[config.mk]
export PLATFORM = asap7
export DESIGN_NAME = block_result_unloader
export DESIGN_NICKNAME = d
export VERILOG_FILES = /design/src/rtl/block_result_unloader.sv
export SDC_FILE = /design/constraint.sdc
export NUM_CORES = 1
export LEC_CHECK = 0
export ABC_AREA = 1
export BUFFER_PORTS_ARGS = -buffer_cell BUFx2_ASAP7_75t_R
export CAP_MARGIN = 25
export CORE_MARGIN = 3
export CORE_UTILIZATION = 45
export CORNER = TC
export CTS_CLUSTER_DIAMETER = 15
export CTS_CLUSTER_SIZE = 16
export DETAILED_ROUTE_END_ITERATION = 6
export PLACE_DENSITY = 0.65
export SLEW_MARGIN = 15
export SYNTH_ARGS = -nofsm -noshare
export SYNTH_HDL_FRONTEND = slang
export SYNTH_SLANG_ARGS = --single-unit
export TNS_END_PERCENT = 20
[constraint.sdc]
# times in ps, capacitances in fF
create_clock -name clk -period 493 [get_ports clk]
set_clock_uncertainty 5 [all_clocks]
set_input_delay 98.6 -clock clk [delete_from_list [all_inputs] [get_ports clk]]
set_output_delay 98.6 -clock clk [all_outputs]
set_load 2 [all_outputs]
[src/rtl/block_result_unloader.sv]
// block_result_unloader
// Drain side of the block multiplier datapath. The compute stage fills a
// local N-entry buffer through an addressed write port and then pulses commit.
// The block then streams the words out in index order on a valid/ready port
// and pulses done after the final beat has been accepted.
//
// Optional feature: define UNLOAD_CHECKSUM_EN to append one extra beat after
// the N elements. That beat carries the sum of the streamed elements modulo
// 2^BIT_W. With the macro undefined the block streams exactly N beats.
module block_result_unloader #(
  parameter int BIT_W = 16,
  parameter int N     = 10,
  parameter int IDX_W = 4
) (
  input  logic             clk,
  input  logic             rst_n,
  input  logic             wr_en,
  input  logic [IDX_W-1:0] wr_addr,
  input  logic [BIT_W-1:0] wr_data,
  input  logic             commit,
  output logic [BIT_W-1:0] out_data,
  output logic             out_valid,
  input  logic             out_ready,
  output logic             out_last,
  output logic             busy,
  output logic             done,
  output logic             wr_err
);

  localparam logic [0:0] S_IDLE   = 1'b0;
  localparam logic [0:0] S_STREAM = 1'b1;

`ifdef UNLOAD_CHECKSUM_EN
  localparam int BEATS = N + 1;
`else
  localparam int BEATS = N;
`endif

  localparam logic [IDX_W-1:0] LAST_IDX = IDX_W'(BEATS - 1);
  localparam logic [IDX_W-1:0] N_IDX    = IDX_W'(N);

  // Handshake: a beat transfers on a rising edge where out_valid && out_ready.
  // Once out_valid is high, out_data/out_last/idx hold until that transfer,
  // and out_valid only drops after the last beat transfers (or on reset).

  logic [0:0]       state;   // FSM state; busy is its external view
  logic [IDX_W-1:0] idx;
  logic [BIT_W-1:0] mem [N];
  logic             addr_ok;
  logic             wr_ok;
  logic             xfer;

  assign addr_ok   = (wr_addr < N_IDX);
  assign wr_ok     = wr_en && addr_ok && (state == S_IDLE);
  assign out_valid = (state == S_STREAM);
  assign busy      = (state == S_STREAM);
  assign xfer      = out_valid && out_ready;
  assign out_last  = out_valid && (idx == LAST_IDX);

  // Buffer write port: only open in IDLE, so the buffer is frozen while streaming.
  always_ff @(posedge clk) begin
    if (wr_ok) begin
      mem[wr_addr] <= wr_data;
    end
  end

  // Control FSM: IDLE waits for commit, STREAM walks idx one beat per transfer.
  always_ff @(posedge clk) begin
    if (!rst_n) begin
      state  <= S_IDLE;
      idx    <= '0;
      done   <= 1'b0;
      wr_err <= 1'b0;
    end else begin
      done   <= 1'b0;
      wr_err <= wr_en && ((state == S_STREAM) || !addr_ok);
      case (state)
        S_IDLE: begin
          if (commit) begin
            state <= S_STREAM;
            idx   <= '0;
          end
        end
        S_STREAM: begin
          if (xfer) begin
            if (idx == LAST_IDX) begin
              state <= S_IDLE;
              idx   <= '0;
              done  <= 1'b1;
            end else begin
              idx <= idx + IDX_W'(1);
            end
          end
        end
        default: begin
          state <= S_IDLE;
          idx   <= '0;
        end
      endcase
    end
  end

`ifdef UNLOAD_CHECKSUM_EN
  logic [BIT_W-1:0] acc;

  // Running sum of data beats; cleared when a new block is committed.
  always_ff @(posedge clk) begin
    if (!rst_n) begin
      acc <= '0;
    end else if ((state == S_IDLE) && commit) begin
      acc <= '0;
    end else if (xfer && (idx != LAST_IDX)) begin
      acc <= acc + mem[idx];
    end
  end

  // Output mux: element beats from the buffer, final beat from the accumulator.
  always_comb begin
    out_data = '0;
    if (out_valid) begin
      if (idx == N_IDX) begin
        out_data = acc;
      end else begin
        out_data = mem[idx];
      end
    end
  end
`else
  // Output mux: current element while valid, zero otherwise.
  always_comb begin
    out_data = '0;
    if (out_valid) begin
      out_data = mem[idx];
    end
  end
`endif

endmodule

Word-level counts from Yosys, hierarchy flattened
Memories as Yosys holds them, arrays and structs flattened. A register that Yosys moved wholly into a read port is not among the register bits.
Index checks and enable logic that the tools add are counted.
{ "word_totals": {"ff_bits": 7, "wordCells": 34, "out_inout_bits": 21, "in_bits": 25, "mem_count": 1, "ram_bits": 160} }
{ "classes": {"order_cmp": 1, "muxes": 14, "reduce_logical": 9, "n_addsub": 1, "bitwise": 1, "eq_ne": 3} }
{ "memory_table": {"columns": ["name", "depth", "word_bits", "read_ports", "rd_clocked_by_memory_dff", "wr", "line_no", "text"], "rows": [
  ["mem", 10, 16, 1, 1, 1, "48", "logic [BIT_W-1:0] mem [N];"]
]} }
{ "op_table": {"columns": ["operator", "n"], "rows": [
  ["4-bit two-way mux", 5],
  ["16-bit two-way mux", 1],
  ["4-bit one-hot mux with 2 select lines", 1],
  ["1-bit two-way mux", 6],
  ["1-bit logical AND", 5],
  ["4-bit by 1-bit adder with 4-bit output, second input constant", 1],
  ["4-bit equality test, second input constant", 1],
  ["4-bit < comparator, second input constant", 1],
  ["3-bit AND reduction", 1],
  ["2-bit by 1-bit != test with 1-bit output, second input constant", 1],
  ["2-bit != test, second input constant", 1],
  ["1-bit one-hot mux with 2 select lines", 1],
  ["2-bit AND reduction", 1],
  ["1-bit logical NOT", 1],
  ["1-bit logical OR", 1],
  ["1-bit inverter", 1]
]} }

Longest topological paths before layout
Gate-level depths: netlist of run 1.
{ "logic_depth": {"ltp_word": 6, "depth_mapped": 9, "ltp_nobuf": 6} }

Worst setup path after synthesis of run 1
No wires, ideal clock.
{ "synth_timing": {"path_kind": "flip-flop to output port", "startpoint": "register with a tool-made name", "endpoint": "output out_data[10]", "slack_ps": 170.5, "path_stages_with_launch": 9, "arrival_time_ps": 218.9, "path_buffers": 2, "path_cell_list": "DFFHQNx1 -> BUFx3 -> INVx2 -> BUFx3 -> AOI21x1 -> AOI21x1 -> NAND2x1 -> NAND2x1 -> AOI21x1"} }
{ "synth_rtl": {"columns": ["element", "line_no", "text"], "rows": [
  ["end: declaration", "21", "output logic [BIT_W-1:0] out_data,"]
]} }

==> reports/results.ini, run 1 <==
[route]
wl_per_cell_um = 2.28
ant_nets = 0
num_vias = 9093
drc = 0
finalWirelength_um = 2860
drt_pre_antenna_iters = 4
routed_via_density = 7.26
first_iter_violations = 158

[clock_tree]
clock_latency_ps = 87
cts_buffers = 17
htreeDepth = 4
path_clk_slew_ps = 18
tritoncts = done
postCtsHoldBufs = 0
ctsRootBufferMaster = BUFx4
cts.path.max_buffers = 2
cts.sinks = 171

[die]
die_y_um = 23.6
core_um2 = 303
start_util = 0.461
row_count = 64
die_w_um = 23.6
io_pins = 46
dieArea_um2 = 558

[timing]
worst_slew_pin_slew_ps = 214
drv_slew = 0
finalHoldViolCount = 0
tns_ps = 0
period_share = 0.955
fmax_mhz = 2120
setup_viol = 0
min_period_ps = 471
slew_headroom = 0.331
rsz0062_at_grt = no

[synth]
synth_top_area_cell = DFFHQNx1
synth.top_cell.area_share = 0.357
ys_seq_elements = 171
synth-xor-area-share = 0.00230
synthAdderAreaFrac = 0
synth_compound_area_frac = 0.405
synth_nets = 1139
synth_comb_area_leader = compound AO/OA/AOI/OAI gates
syn_inst = 1114
postSynthAreaPerCell_um2 = 0.125
yosysWarnings = 1
netlist_area_um2 = 140
yosys-top-cells-area = DFFHQNx1 36%, OAI21x1 30%, AOI21x1 8.7%
yosys.cell_types.count = 26
yosys.area_share.simple = 0.104
yosysSeqAreaShare = 0.357

[worst_setup_path]
r2r_slack_ps = 133
crit_arrival_ps = 367
crit_type = flip-flop to primary output
path_cells = INVx5 > BUFx3 > NOR2x1 > OAI21x1 > NAND2x1 > NAND2x1 > AOI21x1 > BUFx2
cp_slowest_cell = DFFHQNx2
crit_top_cell = NAND2x1
start_kind = flip-flop
max_stage_delay_ps = 71
cp_max_fo = 40
worstPathRequired_ps = 389
endpoint_kind = primary output

[placed_design]
io_buffers = 45
dp_hpwl_um = 1860
gp_congestion = 0.532

[global_route]
grt_max_degree = 70
grt_usage = 0.0627
gr-total-overflow = 0
grt_pass1_wl_um = 4440
first_global_vias = 8207

[finish]
area_growth_pct = 4.38
diodes = 0
final_common_cell = OAI21x1
final_util = 0.481
fillCellCount = 1597
final_cell_mix = 355 x OAI21x1, 189 x INVx1, 169 x DFFHQNx1, 104 x NAND2x1, 104 x AOI21x1
drive_gt1_frac = 0.112
final_nets = 1137

[pwr]
p_per_area_mw_per_mm2 = 8720
p_leak_nw = 123
peakVddDrop_mv = 3.07

[run]
drv_cap = 0

[outcome]
status = finished, final reports clean

[worst_hold_path]
min_path_type = input port to flip-flop

final timing paths:
kind                             start                    to  cells after the start
hold / removal                   rst_n       done$_SDFF_PN0_                      2
hold reg to reg   mem[9][13]$_DFFE_PP_  mem[9][13]$_DFFE_PP_                      3
setup reg to reg       busy$_SDFF_PN0_             flip-flop                      6
setup / recovery             flip-flop           out_data[8]                      8
report_power, final:
part / switching, mW / total (mW) / internal, mW / leakage (nW)
Combinational: 0.186 / 0.290 / 0.103 / 75.4
Sequential: 0.0440 / 0.583 / 0.539 / 38.8
Clock: 0.169 / 0.400 / 0.231 / 8.83
Total: 0.399 / 1.27 / 0.873 / 123
metrics by stage:
step / hold WS [ps] / power [mW] / setup WS [ps] / cell area, um^2 / instances
3_3_place_gp: 55.2 / 0.886 / 111 / 140 / 1221
6_report: 27.3 / 1.27 / 22.2 / 146 / 1252
5_1_grt: 22.3 / 1.31 / 7.66 / 146 / 1252
3_5_place_dp: 55.8 / 0.889 / 109 / 140 / 1221
4_1_cts: 24.7 / 1.28 / 18.8 / 146 / 1252
2_1_floorplan: 54.4 / 0.861 / 170 / 140 / 1114
timing repair:
item | in CTS | in global routing
setup buffers | 0 | 0
endpoints found under the setup margin | 0 | 6
gates resized for setup | 0 | 1
critical path: cells and delay by family (launching register included):
family / cells / cell delay, ps
AO/OA/AOI/OAI: 2 / 26
buffers and inverters: 3 / 118
flip-flops: 1 / 71
AND/OR/NAND/NOR: 3 / 47
routing by layer:
metal  part of all wire  wire (um)  global-route usage  vias to the layer above
M6                    0          0                   0                        0
M7                    0          0                   0                        -
M5                0.023         66              0.0138                        0
M4                0.084        240              0.0207                       54
M1                    -          -                   -                     3577
M3                 0.50       1420               0.126                      411
M2                 0.39       1130               0.143                     5051
Yosys cell counts, drive strengths merged:
master	instances
OR4	2
NOR2	29
NAND2	105
OR3	10
NAND3	1
INV	192
OAI21	355
DFFHQN	171
AO21	33
OA21	1
AND3	2
XOR2	1
BUF	91
XNOR2	1
AND2	4
AOI21	104
OA211	1
OR2	11
final cells by class:
cell class | instances | area, um^2 | area share
sequential | 171 | 49.9 | 0.342
multi-input combinational | 660 | 71.5 | 0.491
clock buffer | 24 | 5.23 | 0.0359
inverter | 192 | 8.49 | 0.0582
tap | 128 | 3.73 | 0.0256
clock inverter | 7 | 0.948 | 0.00650
timing repair buffer | 70 | 5.99 | 0.0411
flip-flops by register name, indices dropped and copies added (netlist names), named ones only:
register / count
wr_err: 1
busy: 1
mem: 160
done: 1
idx: 4
cells by family after synthesis:
family | after synthesis
AO/OA/AOI/OAI | 494
AND/OR/NAND/NOR | 164
flip-flops | 171
buffers and inverters | 283
XOR/XNOR | 2
(Power assumes the default switching activity.)
==> run 2: changes to the inputs <==
--- a/config.mk
+++ b/config.mk
@@ -14,7 +14,7 @@
 export CTS_CLUSTER_DIAMETER = 15
 export CTS_CLUSTER_SIZE = 16
 export DETAILED_ROUTE_END_ITERATION = 6
-export PLACE_DENSITY = 0.65
+export PLACE_DENSITY_LB_ADDON = 0.3
 export SLEW_MARGIN = 15
 export SYNTH_ARGS = -nofsm -noshare
 export SYNTH_HDL_FRONTEND = slang
==> constraint.sdc (replaced) <==
# times in ps, capacitances in fF
create_clock -name clk -period 479 [get_ports clk]
set_clock_uncertainty 5 [all_clocks]
set_input_delay 95.8 -clock clk [delete_from_list [all_inputs] [get_ports clk]]
set_output_delay 95.8 -clock clk [all_outputs]
set_load 2 [all_outputs]
==> run 2 against run 1 <==
Against the previous run: clock-buffer cell count decreased by 4; via count up 0.88%; flip-flop and latch count did not move; final area is essentially flat; worst setup slack worse by 7.9 ps; clock power fell by 3%; non-clock buffer count up 1; combinational power grew 3%; critical path type unchanged; cell count increased by 0.16%; first-iteration DRC count is 8.2% lower; routed wire length is 3.2% higher; critical path depth stayed put.
==> reports/results.ini, run 2 (same netlist as run 1, synthesis figures left out) <==
[die]
die_w_um = 23.6  ; unchanged
dieArea_um2 = 558  ; unchanged
row_count = 64  ; unchanged
start_util = 0.461  ; unchanged
die_y_um = 23.6  ; unchanged
core_um2 = 303  ; unchanged
io_pins = 46  ; unchanged

[finish]
largest_register_ffs = 160  ; unchanged
top_regs = mem (160), idx (4)  ; unchanged
area_growth_pct = 4.33  ; was 4.38%
drive_gt1_frac = 0.114  ; was 0.112
final_cell_mix = 355 x OAI21x1, 189 x INVx1, 169 x DFFHQNx1, 104 x NAND2x1, 104 x AOI21x1  ; unchanged
diodes = 0  ; unchanged
fillCellCount = 1561  ; was 1597
top_register = mem  ; unchanged
final_nets = 1138  ; was 1137
final_common_cell = OAI21x1  ; unchanged

[global_route]
grt_pass1_wl_um = 4540  ; was 4440 um
m4_usage = 0.0186  ; was 0.0207
use_m3 = 0.125  ; was 0.126
grt_usage = 0.0643  ; was 0.0627
top_usage_layer = M2  ; unchanged
first_global_vias = 8188  ; was 8207
grt_max_degree = 67  ; was 70
grtUsagem2 = 0.155  ; was 0.143
gr-total-overflow = 0  ; unchanged

[timing]
finalHoldViolCount = 0  ; unchanged
fin_ws_ps = 14.3  ; was 22.2 ps
worst_slew_pin_slew_ps = 150  ; was 214 ps
drv_slew = 0  ; unchanged
setup_viol = 0  ; unchanged
whs_ps = 25.0  ; was 27.3 ps
rsz0062_at_grt = no  ; unchanged
fmax_mhz = 2150
tns_ps = 0  ; unchanged
period_share = 0.970
slew_headroom = 0.532  ; was 0.331
min_period_ps = 465

[pwr]
p_leak_nw = 123  ; about the same
p_per_area_mw_per_mm2 = 8820  ; was 8720 mW/mm^2
peakVddDrop_mv = 3.67  ; was 3.07 mV

[worst_hold_path]
min_path_type = input port to flip-flop  ; unchanged

[placed_design]
dp_hpwl_um = 1870  ; was 1860 um
io_buffers = 45  ; unchanged
dp_worst_setup_slack_ps = 95.2  ; was 109 ps
gp_congestion = 0.533  ; was 0.532

[worst_setup_path]
crit_arrival_ps = 364  ; was 367 ps
start_kind = flip-flop  ; unchanged
max_stage_delay_ps = 77  ; was 71 ps
cp_max_fo = 40  ; unchanged
crit_type = flip-flop to primary output  ; unchanged
crit_top_cell = NAND2x1  ; unchanged
path_cells = CKINVDCx8 > BUFx3 > NOR2x1 > OAI21x1 > NAND2x1 > NAND2x1 > AOI21x1 > BUFx2  ; was INVx5 > BUFx3 > NOR2x1 > OAI21x1 > NAND2x1 > NAND2x1 > AOI21x1 > BUFx2
crit_buf_inv = 3  ; unchanged
crit_family = buffers and inverters  ; unchanged
worstPathRequired_ps = 378  ; was 389 ps
cp_slowest_cell = DFFHQNx2  ; unchanged
endpoint_kind = primary output  ; unchanged

[route]
dr_wl_m4_um = 250  ; was 240 um
routed_via_density = 7.31  ; was 7.26
first_iter_violations = 145  ; was 158
wl_m3_um = 1410  ; was 1420 um
num_vias = 9173  ; was 9093
wl_per_cell_um = 2.35  ; was 2.28 um
wl_m2_um = 1220  ; was 1130 um
drc = 0  ; unchanged
drt_pre_antenna_iters = 4  ; unchanged
ant_nets = 0  ; unchanged
finalWirelength_um = 2950  ; was 2860 um

[clock_tree]
clock_latency_ps = 86  ; was 87 ps
htreeDepth = 4  ; unchanged
tritoncts = done  ; unchanged
ctsRootBufferMaster = BUFx4  ; unchanged
postCtsHoldBufs = 0  ; unchanged
cts.path.max_buffers = 2  ; unchanged
cts.sinks = 171  ; unchanged
path_clk_slew_ps = 17  ; was 18 ps
cts_buffers = 17  ; unchanged

[run]
drv_cap = 0  ; unchanged

[outcome]
status = finished, final reports clean  ; unchanged

run 2: cell count changes in the layout (fill, tap and decap cells not counted), sizes merged:
| cell | previous run | this run |
|---|---|---|
| INV | 198 | 202 |
| BUF | 94 | 91 |
| CKINVDC | 1 | 2 |
run 2: report_power, final:
group	switching (mW)	internal, mW
clock network	0.182	0.206
registers	0.0453	0.554
logic	0.192	0.106
total	0.419	0.866
run 2: worst paths after layout:
kind	startpoint	end	slack, ps	depth (start not counted)
worst min-delay path	wr_en	wr_err$_SDFF_PN0_	25	2
worst max-delay path	flip-flop	out_data[9]	14	8
worst max register to register	busy$_SDFF_PN0_	mem[4][11]$_DFFE_PP_	156	5
worst min register to register	mem[9][6]$_DFFE_PP_	mem[9][6]$_DFFE_PP_	55	3
run 2: final cells by class:
cell class                      instances  area, um^2  share of cell area
Timing Repair Buffer                   71        6.11              0.0419
Inverter                              192        8.70              0.0597
Sequential cell                       171        49.9               0.342
Tap cell                              128        3.73              0.0256
Clock buffer                           20        4.36              0.0299
Clock inverter                         12        1.41             0.00970
Multi-Input combinational cell        660        71.5               0.491
run 2: per-stage QoR:
stage	instance area, um^2	utilization	std cells	total power, mW
2_1_floorplan	140	-	1114	0.886
3_3_place_gp	140	0.461	1222	0.912
3_5_place_dp	140	0.461	1222	0.915
4_1_cts	145	0.480	1254	1.29
5_1_grt	146	0.481	1254	1.32
6_report	146	0.481	1254	1.28
run 2: per-layer routing:
metal | part of all wire | up-vias
M1 | - | 3580
M2 | 0.41 | 5142
M3 | 0.48 | 408
M4 | 0.085 | 43
M5 | 0.020 | 0
M6 | 0 | 0
M7 | 0 | -
run 2: timing repair:
action                                  in CTS  in global routing
resized for setup                            0                  4
setup buffers                                0                  0
endpoints found under the setup margin       0                 12
==> run 3: changes to the inputs <==
--- a/config.mk
+++ b/config.mk
@@ -14,7 +14,9 @@
 export CTS_CLUSTER_DIAMETER = 15
 export CTS_CLUSTER_SIZE = 16
 export DETAILED_ROUTE_END_ITERATION = 6
+export MAX_ROUTING_LAYER = M5
 export PLACE_DENSITY_LB_ADDON = 0.3
+export SKIP_CTS_REPAIR_TIMING = 1
 export SLEW_MARGIN = 15
 export SYNTH_ARGS = -nofsm -noshare
 export SYNTH_HDL_FRONTEND = slang
==> run 3 against run 2 <==
Against the previous run: utilization about the same; critical path type unchanged; clock power up 6.7%; register-to-register slack worse by 5 ps; via count about the same; highest routed layer unchanged; largest cell class unchanged; power up 2.2%; first-iteration DRC count up 1.4%; routed wire length down 0.31%; critical path depth down 1; combinational power about the same; non-clock buffer count up 1.
==> reports/results.ini, run 3 (same netlist as run 1, synthesis figures left out) <==
[finish]
final_common_cell = OAI21x1  ; unchanged
top_register = mem  ; unchanged
area_growth_pct = 4.38  ; was 4.33%
fillCellCount = 1552  ; was 1561
final_util = 0.481  ; about the same
final_cell_mix = 355 x OAI21x1, 189 x INVx1, 169 x DFFHQNx1, 104 x NAND2x1, 104 x AOI21x1  ; unchanged
drive_gt1_frac = 0.114  ; unchanged
stdcell_count = 1254  ; unchanged
final_nets = 1139  ; was 1138
top_regs = mem (160), idx (4)  ; unchanged
diodes = 0  ; unchanged
largest_register_ffs = 160  ; unchanged

[timing]
drv_slew = 0  ; unchanged
slew_headroom = 0.478  ; was 0.532
fin_ws_ps = 8.06  ; was 14.3 ps
setup_viol = 0  ; unchanged
whs_ps = 26.6  ; was 25.0 ps
finalHoldViolCount = 0  ; unchanged
tns_ps = 0  ; unchanged
fmax_mhz = 2120  ; was 2150 MHz
worst_slew_pin_slew_ps = 167  ; was 150 ps
period_share = 0.983  ; was 0.970
rsz0062_at_grt = no  ; unchanged
min_period_ps = 471  ; was 465 ps

[clock_tree]
path_clk_slew_ps = 16  ; was 17 ps
tritoncts = done  ; unchanged
cts.sinks = 171  ; unchanged
clock_latency_ps = 85  ; was 86 ps
cts.path.max_buffers = 2  ; unchanged
ctsRootBufferMaster = BUFx4  ; unchanged
htreeDepth = 4  ; unchanged
cts_buffers = 17  ; unchanged

[die]
io_pins = 46  ; unchanged
row_count = 64  ; unchanged
dieArea_um2 = 558  ; unchanged
core_um2 = 303  ; unchanged
start_util = 0.461  ; unchanged
die_y_um = 23.6  ; unchanged
die_w_um = 23.6  ; unchanged

[worst_setup_path]
cp_max_fo = 61  ; was 40
crit_type = flip-flop to primary output  ; unchanged
crit_arrival_ps = 370  ; was 364 ps
max_stage_delay_ps = 72  ; was 77 ps
start_kind = flip-flop  ; unchanged
crit_top_cell = NAND2x1  ; unchanged
endpoint_kind = primary output  ; unchanged
cp_slowest_cell = DFFHQNx2  ; unchanged
path_cells = BUFx8 > NAND2x1 > AOI21x1 > NAND2x1 > NAND2x1 > AOI21x1 > BUFx2  ; was CKINVDCx8 > BUFx3 > NOR2x1 > OAI21x1 > NAND2x1 > NAND2x1 > AOI21x1 > BUFx2
worstPathRequired_ps = 378  ; about the same

[route]
ant_nets = 0  ; unchanged
num_vias = 9177  ; was 9173
drt_pre_antenna_iters = 2  ; was 4
finalWirelength_um = 2940  ; was 2950 um
wl_per_cell_um = 2.34  ; was 2.35 um
routed_via_density = 7.32  ; was 7.31
first_iter_violations = 147  ; was 145
drc = 0  ; unchanged

[placed_design]
io_buffers = 45  ; unchanged
dp_worst_setup_slack_ps = 97.7  ; was 95.2 ps
dp_hpwl_um = 1890  ; was 1870 um
dpl.cell_count = 1223  ; was 1222
gp_congestion = 0.572  ; was 0.533

[global_route]
grt_pass1_wl_um = 4580  ; was 4540 um
gr-total-overflow = 0  ; unchanged
first_global_vias = 8328  ; was 8188
grt_usage = 0.0836  ; was 0.0643
grt_max_degree = 62  ; was 67

[pwr]
p_leak_nw = 123  ; about the same
p_per_area_mw_per_mm2 = 9000  ; was 8820 mW/mm^2
peakVddDrop_mv = 3.42  ; was 3.67 mV

[outcome]
status = finished, final reports clean  ; unchanged

[run]
drv_cap = 0  ; unchanged

[worst_hold_path]
min_path_type = input port to flip-flop  ; unchanged

-- run 3: through the flow --
stage	cell area, um^2	power [mW]
after CTS	146	1.32
after detailed placement	140	0.915
after global routing	146	1.35
after floorplan	140	0.886
after global placement	140	0.912
final	146	1.31
-- run 3: critical path, delay by kind of cell (launching register included) --
kind | cells | cell delay [ps]
flops | 1 | 72
buf+inv | 2 | 81
compound gates | 2 | 31
simple gates | 3 | 65
-- run 3: area by class of cell --
class	count	area, um^2	share of cell area
sequential	171	49.9	0.342
inverter	192	8.50	0.0583
clock buffer	27	5.63	0.0386
tap	128	3.73	0.0256
multi-input combinational	660	71.5	0.491
timing repair buffer	72	6.14	0.0421
clock inverter	4	0.394	0.00270
-- run 3: power breakdown --
part | switching, mW | internal, mW
sequential | 0.0454 | 0.555
combinational | 0.192 | 0.106
clock | 0.166 | 0.248
total | 0.404 | 0.909
-- run 3: path summary, 6_finish.rpt --
kind                       start                   end  slack [ps]  cells past startpoint
max                    flip-flop           out_data[9]           8                      7
min                        wr_en     wr_err$_SDFF_PN0_          27                      2
max reg2reg      busy$_SDFF_PN0_  mem[3][14]$_DFFE_PP_         150                      5
min reg2reg  mem[9][7]$_DFFE_PP_   mem[9][7]$_DFFE_PP_          55                      3
-- run 3: layer usage --
layer | routed length (um) | global-route usage | vias to the layer above
M7 | 0 | - | -
M6 | 0 | - | 0
M5 | 51 | 0.0109 | 0
M4 | 248 | 0.0169 | 40
M3 | 1430 | 0.129 | 417
M2 | 1200 | 0.153 | 5139
M1 | - | - | 3581
